**src/rtl/cnn_fifo_pkg.sv**
```systemverilog
// Shared constants for the conv-path channel FIFO read scheduler.
package cnn_fifo_pkg;

   localparam logic [1:0] IDLE  = 2'd0;
   localparam logic [1:0] BURST = 2'd1;
   localparam logic [1:0] DRAIN = 2'd2;

   // Channel-index width, never zero so a degenerate build still elaborates.
   function automatic int ch_idx_w(input int n);
      return (n > 1) ? $clog2(n) : 1;
   endfunction

endpackage

```
**src/rtl/fifo_rr_read_arb_rr_pick.sv**
```systemverilog
// Combinational round-robin picker: first requester after `last`, wrapping.
module rr_pick
   import cnn_fifo_pkg::*;
#(
   parameter int NUM_CH = 4,
   parameter int CH_W   = ch_idx_w(NUM_CH)
) (
   input  logic [NUM_CH-1:0] req,
   input  logic [CH_W-1:0]   last,
   output logic              found,
   output logic [CH_W-1:0]   idx
);

   logic [CH_W-1:0] cand;

   always_comb begin
      // NOTE: every output of this block gets a default before the scan, so no path infers a latch.
      found = 1'b0;
      idx   = '0;
      cand  = '0;
      for (int i = 1; i <= NUM_CH; i++) begin
         cand = CH_W'((int'(last) + i) % NUM_CH);
         if (!found && req[cand]) begin
            found = 1'b1;
            idx   = cand;
         end
      end
   end

endmodule

```
**src/rtl/fifo_rr_read_arb.sv**
```systemverilog
// Bursting round-robin drain of NUM_CH registered-read FIFOs into one tagged valid/ready stream.
module fifo_rr_read_arb
   import cnn_fifo_pkg::*;
#(
   parameter int NUM_CH     = 4,
   parameter int DATA_W     = 64,
   parameter int BURST_LEN  = 16,
   parameter int OBUF_DEPTH = 4,
   parameter int CH_W       = $clog2(NUM_CH),
   parameter int BL_W       = $clog2(BURST_LEN + 1)
) (
   input  logic                     clk,
   input  logic                     rst,
   input  logic                     enable,
   input  logic [NUM_CH-1:0]        fifo_empty,
   output logic [NUM_CH-1:0]        fifo_rd_en,
   input  logic [NUM_CH*DATA_W-1:0] fifo_rd_data,
   input  logic [NUM_CH-1:0]        fifo_valid,
   output logic [DATA_W-1:0]        m_data,
   output logic [CH_W-1:0]          m_ch,
   output logic                     m_valid,
   input  logic                     m_ready,
   output logic                     busy,
   output logic                     grant_done,
   output logic [BL_W-1:0]          grant_beats
);

   localparam int PW = $clog2(OBUF_DEPTH);

   logic [1:0]        state;
   logic [CH_W-1:0]   grant;
   logic [CH_W-1:0]   last_grant;
   logic [BL_W-1:0]   beat_cnt;
   logic              pending;

   logic [PW:0]       occ;
   logic [PW-1:0]     wr_ptr;
   logic [PW-1:0]     rd_ptr;
   logic [DATA_W-1:0] obuf_data [OBUF_DEPTH];
   logic [CH_W-1:0]   obuf_ch   [OBUF_DEPTH];

   logic              pick_found;
   logic [CH_W-1:0]   pick_idx;
   logic [PW+1:0]     fill;
   logic              room;
   logic              rd_issue;
   logic              burst_end;
   logic              capture;
   logic              pop;

   rr_pick #(
      .NUM_CH (NUM_CH),
      .CH_W   (CH_W)
   ) u_pick (
      .req   (~fifo_empty),
      .last  (last_grant),
      .found (pick_found),
      .idx   (pick_idx)
   );

   // An in-flight read already owns a buffer slot, so room counts it too.
   assign fill      = {1'b0, occ} + {{(PW + 1){1'b0}}, pending};
   assign room      = fill < (PW + 2)'(OBUF_DEPTH);
   assign rd_issue  = (state == BURST) && enable && !fifo_empty[grant]
                      && (beat_cnt < BL_W'(BURST_LEN)) && room;
   assign burst_end = (beat_cnt == BL_W'(BURST_LEN)) || fifo_empty[grant] || !enable;
   assign capture   = pending && fifo_valid[grant];
   assign pop       = m_valid && m_ready;

   assign fifo_rd_en  = rd_issue ? (NUM_CH'(1) << grant) : '0;
   assign m_valid     = (occ != '0);
   assign m_data      = m_valid ? obuf_data[rd_ptr] : '0;
   assign m_ch        = m_valid ? obuf_ch[rd_ptr] : '0;
   assign busy        = (state != IDLE);
   assign grant_done  = (state == DRAIN) && !pending;
   assign grant_beats = grant_done ? beat_cnt : '0;

   always_ff @(posedge clk) begin
      if (rst) begin
         state      <= IDLE;
         grant      <= '0;
         last_grant <= CH_W'(NUM_CH - 1);
         beat_cnt   <= '0;
         pending    <= 1'b0;
      end else begin
         // NOTE: sequential state uses non-blocking assignments so every register samples pre-edge values.
         case (state)
            IDLE: begin
               if (enable && pick_found) begin
                  grant    <= pick_idx;
                  beat_cnt <= '0;
                  state    <= BURST;
               end
            end
            BURST: begin
               if (rd_issue) begin
                  beat_cnt <= beat_cnt + BL_W'(1);
               end else if (burst_end) begin
                  state      <= DRAIN;
                  last_grant <= grant;
               end
            end
            DRAIN: begin
               if (!pending) state <= IDLE;
            end
            default: state <= IDLE;
         endcase

         if (rd_issue)     pending <= 1'b1;
         else if (capture) pending <= 1'b0;
      end
   end

   always_ff @(posedge clk) begin
      if (rst) begin
         wr_ptr <= '0;
         rd_ptr <= '0;
         occ    <= '0;
      end else begin
         if (capture) wr_ptr <= wr_ptr + PW'(1);
         if (pop)     rd_ptr <= rd_ptr + PW'(1);
         case ({capture, pop})
            2'b10:   occ <= occ + (PW + 1)'(1);
            2'b01:   occ <= occ - (PW + 1)'(1);
            default: ;
         endcase
      end
   end

   // NOTE: buffer storage is not reset; occ and the m_valid gating keep stale entries invisible.
   always_ff @(posedge clk) begin
      if (capture) begin
         obuf_data[wr_ptr] <= fifo_rd_data[grant*DATA_W +: DATA_W];
         obuf_ch[wr_ptr]   <= grant;
      end
   end

endmodule

```
**config.mk**
```make
export PLATFORM = ihp-sg13g2
export DESIGN_NAME = fifo_rr_read_arb
export DESIGN_NICKNAME = d
export VERILOG_FILES = /design/src/rtl/cnn_fifo_pkg.sv /design/src/rtl/fifo_rr_read_arb_rr_pick.sv /design/src/rtl/fifo_rr_read_arb.sv
export SDC_FILE = /design/constraint.sdc
export NUM_CORES = 1
export LEC_CHECK = 0
export ABC_AREA = 1
export BUFFER_PORTS_ARGS = -buffer_cell sg13g2_buf_4
export CORE_ASPECT_RATIO = 1.5
export CORE_MARGIN = 20
export CORE_UTILIZATION = 40
export CTS_CLUSTER_DIAMETER = 100
export DETAILED_ROUTE_END_ITERATION = 16
export PLACE_DENSITY = 0.61
export SYNTH_ARGS = -nofsm -noshare
export SYNTH_HDL_FRONTEND = slang
export SYNTH_SLANG_ARGS = --single-unit
```
**constraint.sdc**
```tcl
create_clock -name clk -period 2.3 [get_ports clk]
set_input_delay 0.115 -clock clk [delete_from_list [all_inputs] [get_ports clk]]
set_output_delay 0.115 -clock clk [all_outputs]
set_load 0.005 [all_outputs]
```
* Word-level counts from Yosys, hierarchy flattened
Memory sizes are Yosys's and may differ from the RTL's. A register that Yosys moved wholly into a read port is not among the register bits.
Index checks and enable logic that the tools add are counted.
** Operators by class
- Mux-type cells :: 41
- Bitwise operators :: 2
- Magnitude comparators :: 7
- Equality and inequality tests :: 10
- Shift-type cells :: 2
- Reduce and logical (&&, ||, !) cells :: 29
- Add/sub/neg operators :: 10
** Operators by type and width (count)
- $shiftx 256x9->64 :: 1
- $mux 64 :: 1
- $mux 2 :: 13
- $lt 2x3->1 const B :: 5
- $mux 5 :: 3
- $mux 1 :: 14
- $bmux 1 s2 :: 6
- $logic_and 1x1->1 :: 11
- $ne 2x2->1 const B :: 5
- $pmux 5 s2 :: 1
- $add 2x1->2 const B :: 4
- $reduce_bool 2->1 :: 4
- $logic_not 1->1 :: 6
- $pmux 2 s3 :: 1
- $pmux 3 s2 :: 1
- $reduce_and 3->1 :: 2
- $add 5x1->5 const B :: 1
- $eq 5x5->1 const B :: 1
- $lt 5x5->1 const B :: 1
- $add 2x2->2 const B :: 2
- $add 3x1->4 :: 1
- $eq 2x1->1 const B :: 2
- $eq 2x2->1 const B :: 2
- $lt 4x3->1 const B :: 1
- other kinds (11) :: 12
** Storage, ports and cells
- Logic and storage cells :: 111
- Memories :: 2
- Bits in writable memories :: 264
- Bits in registers :: 19
- Output and inout bits :: 78
** Memory list
- obuf_data :: words 4, width 64, read ports 1, clocked after Yosys merged registers in 1, write ports 1, RTL line fifo_rr_read_arb.sv:39 : logic [DATA_W-1:0] obuf_data [OBUF_DEPTH];
- obuf_ch :: words 4, width 2, read ports 1, clocked after Yosys merged registers in 1, write ports 1, RTL line fifo_rr_read_arb.sv:40 : logic [CH_W-1:0] obuf_ch [OBUF_DEPTH];

* Longest topological paths before layout
Gate-level depths: netlist of run 1.
- Word-level depth :: 16
- Mapped depth :: 14
- Mapped depth without buffers :: 10

* Hierarchy
Synthesis of run 1 repeated with hierarchy kept, for this count alone.
** Unflattened totals
- Cell total of the unflattened synthesis :: 1674
- Area, all modules :: 27300.1 µm²
** By module, submodules not included
- fifo_rr_read_arb :: cells an instance 1626, area each 26830.1 µm², times used 1, seq. area each 13961.8 µm²
- rr_pick :: cells an instance 48, area each 469.9 µm², times used 1, seq. area each 0.0 µm²

* Least setup slack after synthesis of run 1
Ideal clock, no wire load.
- Path type :: reg-to-reg
- Start point :: register grant[0]
- End point :: memory obuf_data[3][58]
- Setup time :: 122 ps
- Buffers on the path :: 5
- Clock period less this slack :: 1244 ps
- Data required time :: 2178 ps
- Setup slack :: 1056 ps
- Data arrival time :: 1122 ps
- Stages on the path, launching flop included :: 14
- Path through :: dfrbpq_1 > buf_8 > inv_2 > nand3_1 > nand2_1 > nor2_2 > nor2b_2 > buf_4 > nand2_2 > nor2b_2 > buf_8 > buf_16 > buf_16 > mux2_1
** Between the ends
- Longest elaborated chain between the ends :: 5
- Elaborated cells on any way between the ends :: 6
- Classes of those cells :: shift (1); mux (4); reduce/logical (1)
** RTL lines
- from (decl) :: RTL line fifo_rr_read_arb.sv:31 : logic [CH_W-1:0] grant;
- from (signal assigned) :: RTL line fifo_rr_read_arb.sv:90 : grant <= pick_idx;
- parallel branches: the longest is 5 deep, another holds $shiftx 256x9->64
- to (decl) :: RTL line fifo_rr_read_arb.sv:39
Parallel ways; which one is timed is not known. The select of a mux whose other input is x is not followed.

==> results of run 1 <==
==> worst paths after layout <==
path / depth (start not counted) / endpoint / startpoint / slack (ns)
worst max-delay path: 8 / m_data[42] / register / 0.36
worst min-delay path: 4 / state[0] / enable / 0.11
worst max register to register: 12 / obuf_data[1][40] / grant[0] / 0.43
worst min register to register: 2 / obuf_data[2][59] / obuf_data[2][59] / 0.29
==> cells in the final DEF, fill, tap and decap left out, types with 100 or more instances in the layout <==
master	count
a21oi_1	276
a22oi_1	128
buf_1	178
buf_4	348
dfrbpq_1	285
inv_1	159
mux2_1	128
nand2_1	177
nor2_1	100
o21ai_1	208
tiehi	285
==> registers in the layout, indices dropped and copies added (netlist names), named ones only <==
name,flops
obuf_data,256
grant,2
pending,1
last_grant,2
beat_cnt,5
obuf_ch,8
state,2
rd_ptr,2
wr_ptr,2
occ,3
==> layout make-up <==
| class | count | area, µm² | share of cell area |
|---|---|---|---|
| clock buffer | 50 | 2250 | 0.0614 |
| inverter | 163 | 894 | 0.0245 |
| multi-input combinational | 1081 | 10700 | 0.294 |
| sequential | 285 | 14000 | 0.382 |
| tie | 285 | 2070 | 0.0566 |
| timing repair buffer | 554 | 6660 | 0.182 |
==> Yosys cell counts <==
master / instances
dfrbpq_1: 285
a21oi_1: 276
nor2b_2: 2
nand2_2: 2
nand3b_1: 2
inv_2: 4
a22oi_1: 128
buf_2: 24
nand4_1: 1
nor4_1: 1
nor2_2: 4
xnor2_1: 1
tiehi: 1
buf_4: 13
buf_1: 72
nor2b_1: 10
inv_1: 159
buf_8: 19
nor3_1: 12
mux2_1: 128
nor2_1: 100
buf_16: 3
o21ai_1: 208
nand2_1: 177
nand2b_1: 8
nand3_1: 21
==> power by group <==
| group | switching [mW] | total (mW) | internal [mW] |
|---|---|---|---|
| clock | 1.54 | 4.67 | 3.13 |
| combinational | 1.86 | 3.40 | 1.54 |
| sequential | 0.174 | 7.24 | 7.07 |
==> routing by layer <==
layer,up-vias,global-route usage
Metal1,7166,-
Metal2,6178,0.241
Metal3,250,0.156
Metal4,0,0.00194
Metal5,-,0
==> repair_timing <==
item | CTS | global route
setup endpoints to repair | 0 | 0
endpoints found under the hold margin | 2 | 0
hold buffers | 1 | 0
==> worst register-to-register path, stage delays in order, from the launching register on <==
cell,delay [ns]
dfrbpq_1,0.18
buf_1,0.13
nor2_2,0.18
nand2_1,0.08
nand2_1,0.05
nor2_2,0.05
nor2b_2,0.15
nand2_2,0.11
nor2_2,0.27
buf_2,0.21
buf_1,0.18
nand2_1,0.09
o21ai_1,0.05
==> cell families (layout without fill, tap and decap cells) <==
logic type      count (synthesis)  in the layout  synth area share
xor+xnor                        1              1          0.000536
other cells                     1            285          0.000268
compound gates                612            612             0.213
buf+inv                       294            767            0.0888
mux                           128            128            0.0857
simple gates                  340            340            0.0963
flops                         285            285             0.515
==> per-stage QoR <==
step	std cells	instance area (µm²)	utilization	setup slack [ns]	hold WS (ns)
after floorplan	1945	29200	-	1.06	0.266
after global placement	2367	34300	0.515	0.496	0.276
after detailed placement	2367	34300	0.515	0.427	0.284
after CTS	2418	36600	0.549	0.278	0.0751
after global routing	2418	36600	0.549	0.148	0.102
final	2418	36600	0.549	0.357	0.115
==> out/qor.csv, run 1 <==
stage,metric,value,unit
synthesis,synth_top_cell_by_area,dfrbpq_1,
detailed_routing,avgViaCountPerCell,5.62,
placed_design,routabilityCongestion,0.638,
grt,antenna_found_initial,0,
die,io_pins,346,
critical_path,path_delay_family,buffers and inverters,
synthesis,synth_seq_area_share,0.515,
die,nWellTaps,0,
detailed_routing,dr_wl_metal4,1600,µm
clock_network,numCtsBuffers,45,
critical_path,max_stage_delay,0.24,ns
critical_path,worstPathCellList,buf_1 > buf_1 > buf_1 > buf_1 > a21oi_1 > o21ai_1 > a21oi_1 > buf_4,
detailed_routing,ant_nets,0,
final_layout,num_antenna_cells,0,
status,outcome,"finished, final reports clean",
grt,grt_overflow,0,
critical_path,critPathMostFrequentCell,buf_1,
final_layout,area_delta_synth_final,34.9,%
sta,finalMaxSlewViolations,0,
detailed_routing,firstDrtPassIters,5,
power,peakVddDrop,6.02,mV
power,power_leakage,2120,nW
clock_network,clock_latency,0.27,ns
sta,rsz0062_at_grt,no,
job,cap_violations,0,
grt,track_usage,0.0972,
final_layout,drive_gt1_frac,0.181,
die,die_w,253,µm
grt,grt_max_degree,9,
sta,min_period,1.94,ns
placed_design,io_buffer_count,345,
power,p_total,15.3,mW
sta,fin_skew,0.00499,ns
detailed_routing,wl_per_cell,27.8,µm
clock_network,cts_post_setup_buffers_inserted,0,
critical_path,cp-end-kind,output port,
sta,post-route-period-util,0.845,
detailed_routing,via_count,13600,
die,placementRows,83,
min_path,min_path_type,in -> reg,
grt,grt_pass1_wl,101000,µm
critical_path,slowest_stage,buf_1,
sta,timing.fmax,0.515,GHz
sta,drv_fanout,0,
critical_path,cp.required,2.18,ns
critical_path,worstSetupPathType,reg -> out,
detailed_routing,wl_metal2,34600,µm
power,power_density,419,nW/µm²
sta,slew_headroom,0.855,
clock_network,ctsResizeCount,0,
die,start_util,0.407,
die,fp.dieH,359,µm
synthesis,synth.distinct_cells,26,
final_layout,fillers,3706,
detailed_routing,wl,67100,µm
critical_path,crit_path_max_fanout,8,
die,coreArea,66600,µm²
detailed_routing,drcViolationCount,0,
sta,finalHoldViolations,0,
synthesis,syn_area_per_cell,16.3,µm²
clock_network,cts.clk_slew.worst_paths,0.02,ns
clock_network,clockRootBuffer,buf_16,
placed_design,hpwl,55000,µm
synthesis,synth_warnings,1,
sta,tns,0,ns
die,dieArea,90600,µm²
synthesis,synth_top_area_frac,0.515,
grt,grt_pass1_vias,13800,
synthesis,synth_area,27100,µm²
synthesis,yosys-top-cells-area,"dfrbpq_1, a21oi_1, mux2_1",
critical_path,critPathLaunchType,register,
synthesis,ys_seq_elements,285,
clock_network,cts_num_sinks,285,
critical_path,arrival,1.83,ns
synthesis,synthCells,1661,
detailed_routing,drt-initial-drc-count,649,
sta,setup_viol_count_final,0,
critical_path,path_buf_inv,5,
clock_network,max-clock-path-buffers,3,
detailed_routing,routed.top_layer,Metal4,
sta,tightest_slew,0.365,ns
final_layout,nets,2683,
clock_network,htreeDepth,3,
clock_network,cts_tree,built,
detailed_routing,route.metal3.wl,31000,µm
Power figures use the tool's default switching activity.
==> inputs of run 2 (changes only) <==
--- a/config.mk
+++ b/config.mk
@@ -5,7 +5,7 @@
 export SDC_FILE = /design/constraint.sdc
 export NUM_CORES = 1
 export LEC_CHECK = 0
-export ABC_AREA = 1
+export ABC_AREA = 0
 export BUFFER_PORTS_ARGS = -buffer_cell sg13g2_buf_4
 export CORE_ASPECT_RATIO = 1.5
 export CORE_MARGIN = 20
==> constraint.sdc (replaced) <==
create_clock -name clk -period 1.9 [get_ports clk]
set_input_delay 0.095 -clock clk [delete_from_list [all_inputs] [get_ports clk]]
set_output_delay 0.095 -clock clk [all_outputs]
set_load 0.005 [all_outputs]
==> run 2 against run 1 <==
First-iteration DRC count down 60%. Sequential cell count did not move. Utilization grew 0.086 points. Synthesized cell count down 43%. Global-route usage decreased by 1.5 points. Total power rose by 7.3%. Clock skew about the same. Critical path depth down 1. Highest routed layer unchanged.
==> out/qor.csv, run 2 <==
stage,metric,value,unit
detailed_routing,via_count,9263,
clock_network,cts_tree,built,
power,power_leakage,2120,nW
clock_network,cts_hold_buf,1,
clock_network,max-clock-path-buffers,3,
sta,min_period,1.70,ns
grt,grt_overflow,0,
final_layout,largest_reg_flops,256,
clock_network,clock_latency,0.27,ns
clock_network,cts_post_setup_buffers_inserted,0,
synthesis,synth_seq_area_share,0.525,
die,dieArea,89200,µm²
synthesis,synth_top_cell_by_area,dfrbpq_1,
synthesis,synthCells,954,
synthesis,ys_seq_elements,285,
clock_network,clockRootBuffer,buf_16,
grt,grt_pass1_vias,10800,
sta,drv_fanout,0,
synthesis,yosys-top-cells-area,"dfrbpq_1, mux4_1, mux2_1",
sta,post-route-period-util,0.894,
final_layout,final_util,0.550,
die,start_util,0.408,
placed_design,place_inst,1620,
detailed_routing,wl,55500,µm
critical_path,critPathLaunchType,register,
detailed_routing,ant_nets,0,
die,placementRows,82,
sta,fin_skew,0.00533,ns
grt,grt_pass1_wl,82700,µm
clock_network,cts.clk_slew.worst_paths,0.02,ns
grt,track_usage,0.0818,
detailed_routing,wl_per_cell,33.2,µm
synthesis,synth.distinct_cells,32,
final_layout,fin_cells,1671,
min_path,min_path_type,in -> reg,
clock_network,htreeDepth,3,
synthesis,syn_area_per_cell,27.9,µm²
final_layout,final_cell_mix,"buf_4, dfrbpq_1, tiehi, mux2_1, mux4_1",
die,fp.dieH,356,µm
critical_path,cp-end-kind,register,
final_layout,num_antenna_cells,0,
sta,finalHoldViolations,0,
grt,antenna_found_initial,0,
placed_design,dpl_cell_area,33600,µm²
sta,setup_viol_count_final,0,
detailed_routing,drt-initial-drc-count,262,
detailed_routing,avgViaCountPerCell,5.54,
synthesis,synth_area,26600,µm²
synthesis,synth_warnings,1,
power,peakVddDrop,8.33,mV
placed_design,hpwl,44800,µm
grt,grt_max_degree,9,
critical_path,crit_path_max_fanout,6,
synthesis,synth.most_common_cell,dfrbpq_1,
status,outcome,"finished, final reports clean",
placed_design,routabilityCongestion,0.595,
detailed_routing,drcViolationCount,0,
final_layout,top_regs,"obuf_data x256, obuf_ch x8, beat_cnt x5",
final_layout,final_cell_area,35900,µm²
synthesis,synth_common_cells,"dfrbpq_1, mux2_1, mux4_1",
final_layout,regMostFlops,obuf_data,
sta,rsz0062_at_grt,no,
final_layout,area_delta_synth_final,34.7,%
clock_network,ctsResizeCount,0,
die,nWellTaps,0,
sta,whs,0.106,ns
power,power_density,459,nW/µm²
placed_design,io_buffer_count,345,
sta,finalMaxSlewViolations,0,
die,die_w,251,µm
synthesis,synth_top_area_frac,0.525,
die,io_pins,346,
critical_path,arrival,1.85,ns
sta,tightest_slew,0.458,ns
sta,timing.fmax,0.589,GHz
die,coreArea,65200,µm²
detailed_routing,firstDrtPassIters,4,
critical_path,worstSetupPathType,reg -> reg,
job,cap_violations,0,
final_layout,drive_gt1_frac,0.260,
final_layout,nets,1936,
sta,tns,0,ns
sta,slew_headroom,0.817,
synthesis,synth-main-ff-cell,dfrbpq_1,
critical_path,cp.required,2.05,ns
clock_network,cts_num_sinks,285,
final_layout,mostFrequentLayoutCell,buf_4,
clock_network,numCtsBuffers,45,
final_layout,fillers,3318,
-- run 2: cell count changes after synthesis, moves of 12 or more --
cell,before,now
a21oi_1,276,14
and2_1,0,74
a22oi_1,128,1
nand3_1,21,4
buf_1,72,36
nor2_1,100,16
inv_1,159,11
nand2_1,177,10
mux2_1,128,264
o21ai_1,208,14
mux4_1,0,131
buf_4,13,1
-- run 2: critical path, stage by stage, from the launching register on --
cell and delay (ns):
dfrbpq_1 0.26, mux2_1 0.16, a22oi_1 0.20, nand2b_1 0.19, nor2_2 0.18, buf_1 0.22
buf_1 0.19, mux2_1 0.19
-- run 2: power breakdown --
| part | switching [mW] | internal (mW) |
|---|---|---|
| Clock | 1.84 | 3.79 |
| Combinational | 0.598 | 1.18 |
| Sequential | 0.178 | 8.85 |
-- run 2: per-layer routing --
metal | GRT usage | routed length (µm) | part of all wire
Metal2 | 0.187 | 27700 | 0.50
Metal3 | 0.144 | 27500 | 0.50
Metal4 | 0 | 263 | 0.0047
Metal5 | 0 | 0 | 0
-- run 2: path summary, 6_finish.rpt --
| kind | start | endpoint | slack [ns] | cells past startpoint |
|---|---|---|---|---|
| worst max-delay path | grant[0] | obuf_data[1][19] | 0.20 | 7 |
| worst min-delay path | m_ready | rd_ptr[1] | 0.11 | 4 |
| worst max register to register | grant[0] | obuf_data[1][19] | 0.20 | 7 |
| worst min register to register | obuf_ch[3][0] | obuf_ch[3][0] | 0.29 | 2 |
-- run 2: cells by family (layout without fill, tap and decap cells) --
group | Yosys count | after routing | synth area share
multiplexers | 395 | 395 | 0.368
flip-flops | 285 | 285 | 0.525
AND/OR/NAND/NOR | 143 | 143 | 0.0496
buffers and inverters | 93 | 526 | 0.0435
AO/OA/AOI/OAI | 32 | 32 | 0.0116
XOR/XNOR | 5 | 5 | 0.00273
other | 1 | 285 | 0.000273
-- run 2: per-stage QoR --
| stage | power, mW | worst slack, ns |
|---|---|---|
| 6_report | 16.4 | 0.201 |
| 5_1_grt | 16.9 | 0.0574 |
| 4_1_cts | 16.5 | 0.158 |
| 3_5_place_dp | 10.9 | 0.197 |
| 3_3_place_gp | 10.9 | 0.257 |
| 2_1_floorplan | 10.2 | 0.613 |
-- run 2: area by class of cell --
class                   count  area (µm²)  area share
clock buffers              50        2250      0.0626
inverters                  11        59.9     0.00167
multi-input cells         575       11500       0.320
flip-flops and latches    285       14000       0.389
tie cells                 285        2070      0.0577
repair buffers            465        6040       0.168
